### src/rtl/cortexm0_rst_seq_ctl.sv
// Reset sequencer: synchronised global reset, timed hold, staggered domain release, per-domain re-reset.
// Latency: domain i released MIN_ASSERT+i*STAGE_GAP cycles after sync; requests act on the next edge.
// Backpressure: none; requests are sampled every cycle and folded into the running sequence.
module cortexm0_rst_seq_ctl #(
  parameter int NUM_DOM     = 3,
  parameter int SYNC_STAGES = 2,
  parameter int MIN_ASSERT  = 16,
  parameter int STAGE_GAP   = 4
) (
  input  logic               FCLK,
  input  logic               GLOBALRESETn,
  input  logic [NUM_DOM-1:0] RSTREQ,
  input  logic               RSTBYPASS,
  input  logic               SE,
  output logic [NUM_DOM-1:0] RSTOUTn,
  output logic [NUM_DOM-1:0] RSTACK,
  output logic               BUSY
);

  localparam int CNT_MAX = (MIN_ASSERT > STAGE_GAP) ? MIN_ASSERT : STAGE_GAP;
  localparam int CW      = $clog2(CNT_MAX + 1);
  localparam int PW      = (NUM_DOM > 1) ? $clog2(NUM_DOM) : 1;
  // The FSM register leaving SYNC acts as the final synchroniser stage,
  // so only SYNC_STAGES-1 dedicated flops are needed here.
  localparam int SW      = SYNC_STAGES - 1;

  localparam logic [PW-1:0] LAST_DOM = PW'(NUM_DOM - 1);
  localparam logic [CW-1:0] HOLD_END = CW'(MIN_ASSERT - 1);
  localparam logic [CW-1:0] GAP_END  = CW'(STAGE_GAP - 1);

  typedef enum logic [1:0] {
    ST_SYNC    = 2'd0,
    ST_HOLD    = 2'd1,
    ST_RELEASE = 2'd2,
    ST_RUN     = 2'd3
  } state_t;

  state_t               state_q, nxt_state;
  logic [SW-1:0]        sync_q;
  logic [PW-1:0]        ptr_q, nxt_ptr;
  logic [CW-1:0]        cnt_q, nxt_cnt;
  logic [NUM_DOM-1:0]   rst_q, nxt_rst;
  logic [NUM_DOM-1:0]   mask_q, nxt_mask;
  logic [NUM_DOM-1:0]   ack_q, nxt_ack;
  logic [NUM_DOM-1:0]   req_eff;
  logic                 req_any;
  logic [PW-1:0]        req_lo;
  logic                 rel_now;

  // Deassertion synchroniser: async clear, shifts ones in after GLOBALRESETn rises.
  always_ff @(posedge FCLK or negedge GLOBALRESETn) begin
    if (!GLOBALRESETn) sync_q <= '0;
    else               sync_q <= (sync_q << 1) | SW'(1);
  end

  // Scan enable masks requests; find the lowest requested domain.
  always_comb begin
    req_eff = SE ? '0 : RSTREQ;
    req_any = |req_eff;
    req_lo  = '0;
    for (int i = NUM_DOM - 1; i >= 0; i--) begin
      if (req_eff[i]) req_lo = PW'(i);
    end
  end

  // State register.
  always_ff @(posedge FCLK or negedge GLOBALRESETn) begin
    if (!GLOBALRESETn) state_q <= ST_SYNC;
    else               state_q <= nxt_state;
  end

  // Next-state and datapath decisions; a request always overrides a release in the same cycle.
  always_comb begin
    nxt_state = state_q;
    nxt_ptr   = ptr_q;
    nxt_cnt   = cnt_q;
    nxt_rst   = rst_q;
    nxt_mask  = mask_q;
    nxt_ack   = '0;
    rel_now   = 1'b0;

    case (state_q)
      ST_SYNC: begin
        if (sync_q[SW-1]) begin
          nxt_state = ST_HOLD;
          nxt_ptr   = '0;
          nxt_cnt   = '0;
        end
      end
      ST_HOLD:    rel_now = (cnt_q == HOLD_END);
      ST_RELEASE: rel_now = (cnt_q == GAP_END);
      default:    rel_now = 1'b0;
    endcase

    if (state_q == ST_HOLD || state_q == ST_RELEASE) begin
      nxt_cnt = cnt_q + CW'(1);
      if (rel_now) begin
        nxt_rst[ptr_q] = 1'b1;
        nxt_cnt        = '0;
        if (ptr_q == LAST_DOM) begin
          nxt_state = ST_RUN;
          nxt_ack   = mask_q;
          nxt_mask  = '0;
        end else begin
          nxt_state = ST_RELEASE;
          nxt_ptr   = ptr_q + PW'(1);
        end
      end
    end

    if (state_q != ST_SYNC && req_any) begin
      nxt_mask = mask_q | req_eff;
      nxt_ack  = '0;
      if (state_q == ST_RUN || req_lo < ptr_q) begin
        // Requested domain already running: pull it and every dependent domain low.
        nxt_state = ST_HOLD;
        nxt_ptr   = req_lo;
        nxt_cnt   = '0;
        nxt_rst   = rst_q;
        for (int i = 0; i < NUM_DOM; i++) begin
          if (i >= int'(req_lo)) nxt_rst[i] = 1'b0;
        end
      end else if (req_lo == ptr_q && (state_q == ST_HOLD || rel_now)) begin
        // Domain still low: a held request pins the hold timer at zero.
        nxt_state = ST_HOLD;
        nxt_ptr   = ptr_q;
        nxt_cnt   = '0;
        nxt_rst   = rst_q;
      end
    end
  end

  // Datapath registers: pointer, counter, domain resets, ack mask and ack pulse.
  always_ff @(posedge FCLK or negedge GLOBALRESETn) begin
    if (!GLOBALRESETn) begin
      ptr_q  <= '0;
      cnt_q  <= '0;
      rst_q  <= '0;
      mask_q <= '0;
      ack_q  <= '0;
    end else begin
      ptr_q  <= nxt_ptr;
      cnt_q  <= nxt_cnt;
      rst_q  <= nxt_rst;
      mask_q <= nxt_mask;
      ack_q  <= nxt_ack;
    end
  end

  // Outputs; bypass drives resets straight from the global pin for DFT.
  always_comb begin
    RSTOUTn = RSTBYPASS ? {NUM_DOM{GLOBALRESETn}} : rst_q;
    RSTACK  = ack_q;
    BUSY    = (state_q != ST_RUN);
  end

endmodule
### config.mk
export PLATFORM = asap7
export DESIGN_NAME = cortexm0_rst_seq_ctl
export DESIGN_NICKNAME = d
export VERILOG_FILES = /design/src/rtl/cortexm0_rst_seq_ctl.sv
export SDC_FILE = /design/constraint.sdc
export NUM_CORES = 1
export LEC_CHECK = 0
export ABC_AREA = 1
export BUFFER_PORTS_ARGS = -buffer_cell BUFx2_ASAP7_75t_R
export CAP_MARGIN = 10
export CORE_UTILIZATION = 53
export CORNER = TC
export CTS_CLUSTER_DIAMETER = 8
export DETAILED_ROUTE_END_ITERATION = 10
export PLACE_DENSITY_LB_ADDON = 0.15
export SETUP_SLACK_MARGIN = 5.0
export SLEW_MARGIN = 20
export SYNTH_ARGS = -nofsm -noshare
export SYNTH_HDL_FRONTEND = slang
export SYNTH_SLANG_ARGS = --single-unit
export TNS_END_PERCENT = 1
### constraint.sdc
# times in ps, capacitances in fF
create_clock -name FCLK -period 280 [get_ports FCLK]
set_input_delay 56 -clock FCLK [delete_from_list [all_inputs] [get_ports FCLK]]
set_output_delay 56 -clock FCLK [all_outputs]
set_load 2 [all_outputs]
== Word-level counts from Yosys, hierarchy flattened ==
Index checks and enable logic that the tools add are counted.
Word-level totals
  bits in registers: 19
  input bits: 7
  output and inout port bits: 7
  logic and storage cells: 94
Operators by class
  add/sub/neg operators: 2
  order comparisons: 6
  equality and inequality tests: 12
  mux-type cells: 47
  bitwise gates (word level): 2
  reduce and logical (&&, ||, !) cells: 16
Operators with widths (count)
  two-way mux 3 bit: 15
  two-way mux 2 bit: 18
  two-way mux 5 bit: 7
  != test 3 x 2 -> 1 bit, second input constant: 3
  nonzero test 2 bit: 4
  equality test 2 bit, second input constant: 3
  bitwise OR 3 bit: 2
  AND reduction 2 bit: 3
  adder 5 x 1 -> 5 bit, second input constant: 1
  equality test 5 x 2 -> 1 bit, second input constant: 1
  equality test 5 x 4 -> 1 bit, second input constant: 1
  two-way mux 1 bit: 5
  greater-or-equal comparator 1 x 2 -> 1 bit, first input constant: 2
  logical AND 1 bit: 3
  logical OR 1 bit: 3
  less-than comparator 2 x 3 -> 1 bit, second input constant: 1
  != test 3 bit, second input constant: 1
  AND reduction 3 bit: 1
  OR reduction 3 bit: 1
  adder 2 x 1 -> 2 bit, second input constant: 1
  demux 1 bit (select 2 bit): 1
  equality test 2 x 1 -> 1 bit, second input constant: 1
  equality test 2 bit: 1
  greater-or-equal comparator 2 x 1 -> 1 bit, second input constant: 1
  other kinds (5): 5

== Logic depth before layout (Yosys ltp) ==
  depth after elaboration: 10
  gate-level depth with buffers: 10
  mapped depth without buffers: 9

== Least setup slack after synthesis ==
Ideal clock, no wire load.
  path kind: reg2reg
  start: register state_q[0]
  end: register mask_q[0]
  arrival time: 268.9 ps
  slack: -13.0 ps
  stages on the path, launching flop included: 10
  path buffers: 0
  clock period less this slack: 293.0 ps
  path through: DFFASRHQNx1 INVx2 NAND2x1 NAND2x1 NAND2x1 NOR2x1 AND3x4 NAND2x1 INVx3 AOI21x1
Between the ends
  longest elaborated chain between the ends: 4
Ends and longest elaborated chain
  from (decl): RTL line 38  | state_t state_q, nxt_state;
  from (signal assigned): RTL line 69  | else state_q <= nxt_state;
  equality test 2 bit (tied with other cells): RTL line 82, 95
  one-hot mux 1 bit (2 select lines) (tied with other cells): RTL line 82  | case (state_q)
  nonzero test 2 bit (no line)
  AND reduction 3 bit (no line)
  to (signal assigned): RTL line 145  | mask_q <= nxt_mask;
  to (decl): RTL line 43  | logic [NUM_DOM-1:0] mask_q, nxt_mask;
Parallel ways exist; a longest one is shown, timed or not.
A chain may end at the register's enable or synchronous reset.

== Worst setup path after layout ==
  start: register state_q[1]
  end: register rst_q[1]
Between the ends
  longest elaborated chain between the ends: 7
Ends and longest elaborated chain
  equality test 2 bit / equality test 2 x 1 -> 1 bit (equally long branches): RTL line 82, 95, 123
  one-hot mux 1 bit (2 select lines): RTL line 82
  two-way mux 3 bit: RTL line 97  | if (rel_now) begin
  two-way mux 3 bit: RTL line 95  | if (state_q == ST_HOLD || state_q == ST_RELEASE) begin
  two-way mux 3 bit: RTL line 123  | end else if (req_lo == ptr_q && (state_q == ST_HOLD || rel_now)) begin
  two-way mux 3 bit: RTL line 114  | if (state_q == ST_RUN || req_lo < ptr_q) begin
  two-way mux 3 bit: RTL line 111  | if (state_q != ST_SYNC && req_any) begin
  to (signal assigned): RTL line 144  | rst_q <= nxt_rst;
  to (decl): RTL line 42  | logic [NUM_DOM-1:0] rst_q, nxt_rst;
Parallel ways exist; a longest one is shown, timed or not. The select of a mux whose other input is x is not followed.

==> impl_metrics.yaml <==
synth:
  yosysSeqAreaShare_pct: 34.81
  ys_seq_elements: 19
  synthXorXnorAreaFrac_pct: 1.550
  syn_inst: 163
  synth_cell_types: 26
  netlist_area_sq_um: 20.69
  yosys.area_share.simple_pct: 32.56
  yosysWarnings: 1
  synth-adder-area-share_pct: 0
  synth_comb_area_leader: "simple AND/OR/NAND/NOR gates"
  synth_area_per_cell_sq_um: 0.1269
  synth_compound_area_share_pct: 22.48
sta:
  fin_ws_ps: -0.7213
  period_share_pct: 100.3
  worst_pin_slew_ps: 60.81
  hold_slack_ps: 27.25
  hold_violations: 0
  slew_headroom_pct: 81.00
  max_freq_ghz: 3.562
  finalSetupViolCount: 1
  period_minus_slack_ps: 280.7
  fin_skew_ps: 3.595
  rsz0062_at_grt: "true"
  setup_tns_ps: -0.7213
  slew_violations: 0
clock_network:
  clock_sinks: 19
  hold_buffers: 0
  root_buffer: "BUFx2"
  cts_buffers: 3
  clock_latency_ps: 46
  path_clk_slew_ps: 32
  clk_path_buf_depth: 2
  cts-htree-levels: 1
  cts_tree: "built"
routing:
  routedWlPerCell_um: 1.358
  drc: 0
  via_per_inst: 5.570
  first_pass_iters: 2
  vias: 1476
  totalWireLength_um: 360
  detail-route-antenna-nets: 0
  drt_iter0_markers: 7
worst_setup_path:
  cpMaxStageDelayCell: "DFFASRHQNx1"
  slowest_delay_ps: 82
  crit_family: "flip-flops"
  path_common_cell: "NAND2x1"
  worst_setup_path_start_kind: "flip-flop"
  crit_chain: "INVx1 -> NAND2x1 -> NAND2x1 -> NAND2x1 -> OAI21x1 -> BUFx3 -> NAND2x1 -> NOR2x1 -> OAI21x1 -> AOI21x1"
  cp.depth: 10
  worstPathMaxFanout: 5
  arrival_ps: 310
  crit_required_ps: 309
  endpoint_kind: "flip-flop"
  path_buf_inv: 2
  reg2regPathDepth: 10
  path_class: "reg2reg"
floorplan:
  die_x_um: 8.247
  die_h_um: 8.247
  rows: 22
  start_util_pct: 56.09
  dieArea_sq_um: 68.01
  io_pins: 14
  core-area_sq_um: 36.89
global_route:
  overflow: 0
  grt_max_degree: 20
  grt_usage_pct: 7.201
  grt_pass1_wl_um: 612
  grt_pass1_vias: 1467
cells_and_area:
  area_delta_synth_final_pct: 26.71
  final_nets: 229
  diodes: 0
  final_cells: 265
  final_area_sq_um: 26.21
  num-fill-cells: 194
  regArea_sq_um: 7.203
  multi_input_area_sq_um: 11.82
  drive_above_1_share_pct: 30.32
place:
  port_buffers: 13
  dpl_cell_area_sq_um: 25.66
  pre_cts_ws_ps: -2.045
  dpl.cell_count: 260
  place.gp.congestion: 0.5079
  dp_hpwl_um: 306
outcome:
  violations: "setup timing"
  status: "finished, violations left"
flow_run:
  maxCapViolCount: 0
power:
  power_leakage_uw: 0.02086
  p_per_area_mw_per_mm2: 12080
  ir_worst_vdd_v: 0.003922
min_path:
  min_path_type: "in2async"
## final timing paths
path | startpoint | endpoint | slack, ps
worst max-delay path | state_q[1] | rst_q[1] | -0.7
worst min-delay path | GLOBALRESETn | RSTACK[0] | 27
worst max register to register | state_q[1] | rst_q[1] | -0.7
min in group FCLK | SE | mask_q[0] | 44
worst min register to register | rst_q[2] | rst_q[2] | 57
max in group asynchronous | GLOBALRESETn | cnt_q[4] | 232
## cell type report
class	count	share of cell area, %
tap	44	4.894
clock buffer	4	1.112
sequential	19	27.48
timing repair buffer	37	12.29
tie	20	3.337
multi-input combinational	110	45.11
inverter	31	5.784
## cell usage in the layout, fill, tap and decap left out, types with 2 or more instances in the layout
cell         synthesis  layout
INVx4                2       2
BUFx2                1      17
AOI22x1              4       4
AND2x2               8       8
NOR2x2               1       2
INVx3                2       2
NAND3x1              3       3
XOR2x2               2       2
OA21x2               4       4
INVx1               26      26
NOR2x1              24      23
TIEHIx1              1      20
AOI21x1             14      14
OAI21x1             14      14
BUFx3                0      21
NAND2x1             24      23
AO21x1               3       3
NAND2x2              2       3
DFFASRHQNx1         19      19
OR3x1                2       2
BUFx6f               1       3
## worst register-to-register path, delay by kind of cell, from the launching register on
kind / cells / stage delay (ps)
compound gates: 3 / 55
buf+inv: 2 / 50
flops: 1 / 82
simple gates: 5 / 78
## sequential cells by signal, summed over array words and instances, names as in the netlist
name,count
RSTACK,3
cnt_q,5
mask_q,3
ptr_q,2
rst_q,3
state_q,2
sync_q,1
## kinds of logic after synthesis
family	count (synthesis)
XOR/XNOR	2
buffers and inverters	33
flip-flops	19
AND/OR/NAND/NOR	68
AO/OA/AOI/OAI	40
other	1
## timing repair
item / CTS / global route
pin swaps: 0 / 3
setup endpoints to repair: 4 / 15
resized for setup: 1 / 3
setup buffers: 0 / 1
## stage by stage
| step | total power (uW) | util, % |
|---|---|---|
| final | 316.8 | 71.07 |
| after global routing | 328.5 | 71.07 |
| after CTS | 313.9 | 70.51 |
| after detailed placement | 275.4 | 69.57 |
| after global placement | 272.8 | 69.57 |
| after floorplan | 228.2 | - |
## layer usage
layer	wire length [um]	share of wire (%)	global-route usage, %	vias up
M1	-	-	-	603
M7	0	0	0	-
M4	26	7.2	1.843	14
M6	0	0	0	0
M2	134	37	15.25	799
M5	10	2.8	2.448	0
M3	188	52	15.40	60
## synthesized netlist by cell type (all sizes together)
master | count | area [sq um]
AND2 | 8 | 0.6998
AND3 | 2 | 0.2916
AO21 | 3 | 0.2624
AO22 | 1 | 0.1312
AOI21 | 14 | 1.633
AOI22 | 4 | 0.5832
BUF | 2 | 0.2187
DFFASRHQN | 19 | 7.203
INV | 31 | 1.516
NAND2 | 26 | 2.391
NAND3 | 4 | 0.7727
NOR2 | 25 | 2.245
NOR3 | 1 | 0.1604
OA21 | 4 | 0.4082
OAI21 | 14 | 1.633
OR3 | 2 | 0.1750
TIEHI | 1 | 0.04374
XOR2 | 2 | 0.3208
## power breakdown
| group | leakage, uW | switching, uW | internal (uW) |
|---|---|---|---|
| Combinational | 0.0175 | 106 | 84.5 |
| Sequential | 0.00311 | 12.2 | 75.7 |
| Clock | 0.000273 | 24.0 | 14.6 |
| Total | 0.0209 | 142 | 175 |
(Power assumes the default switching activity.)
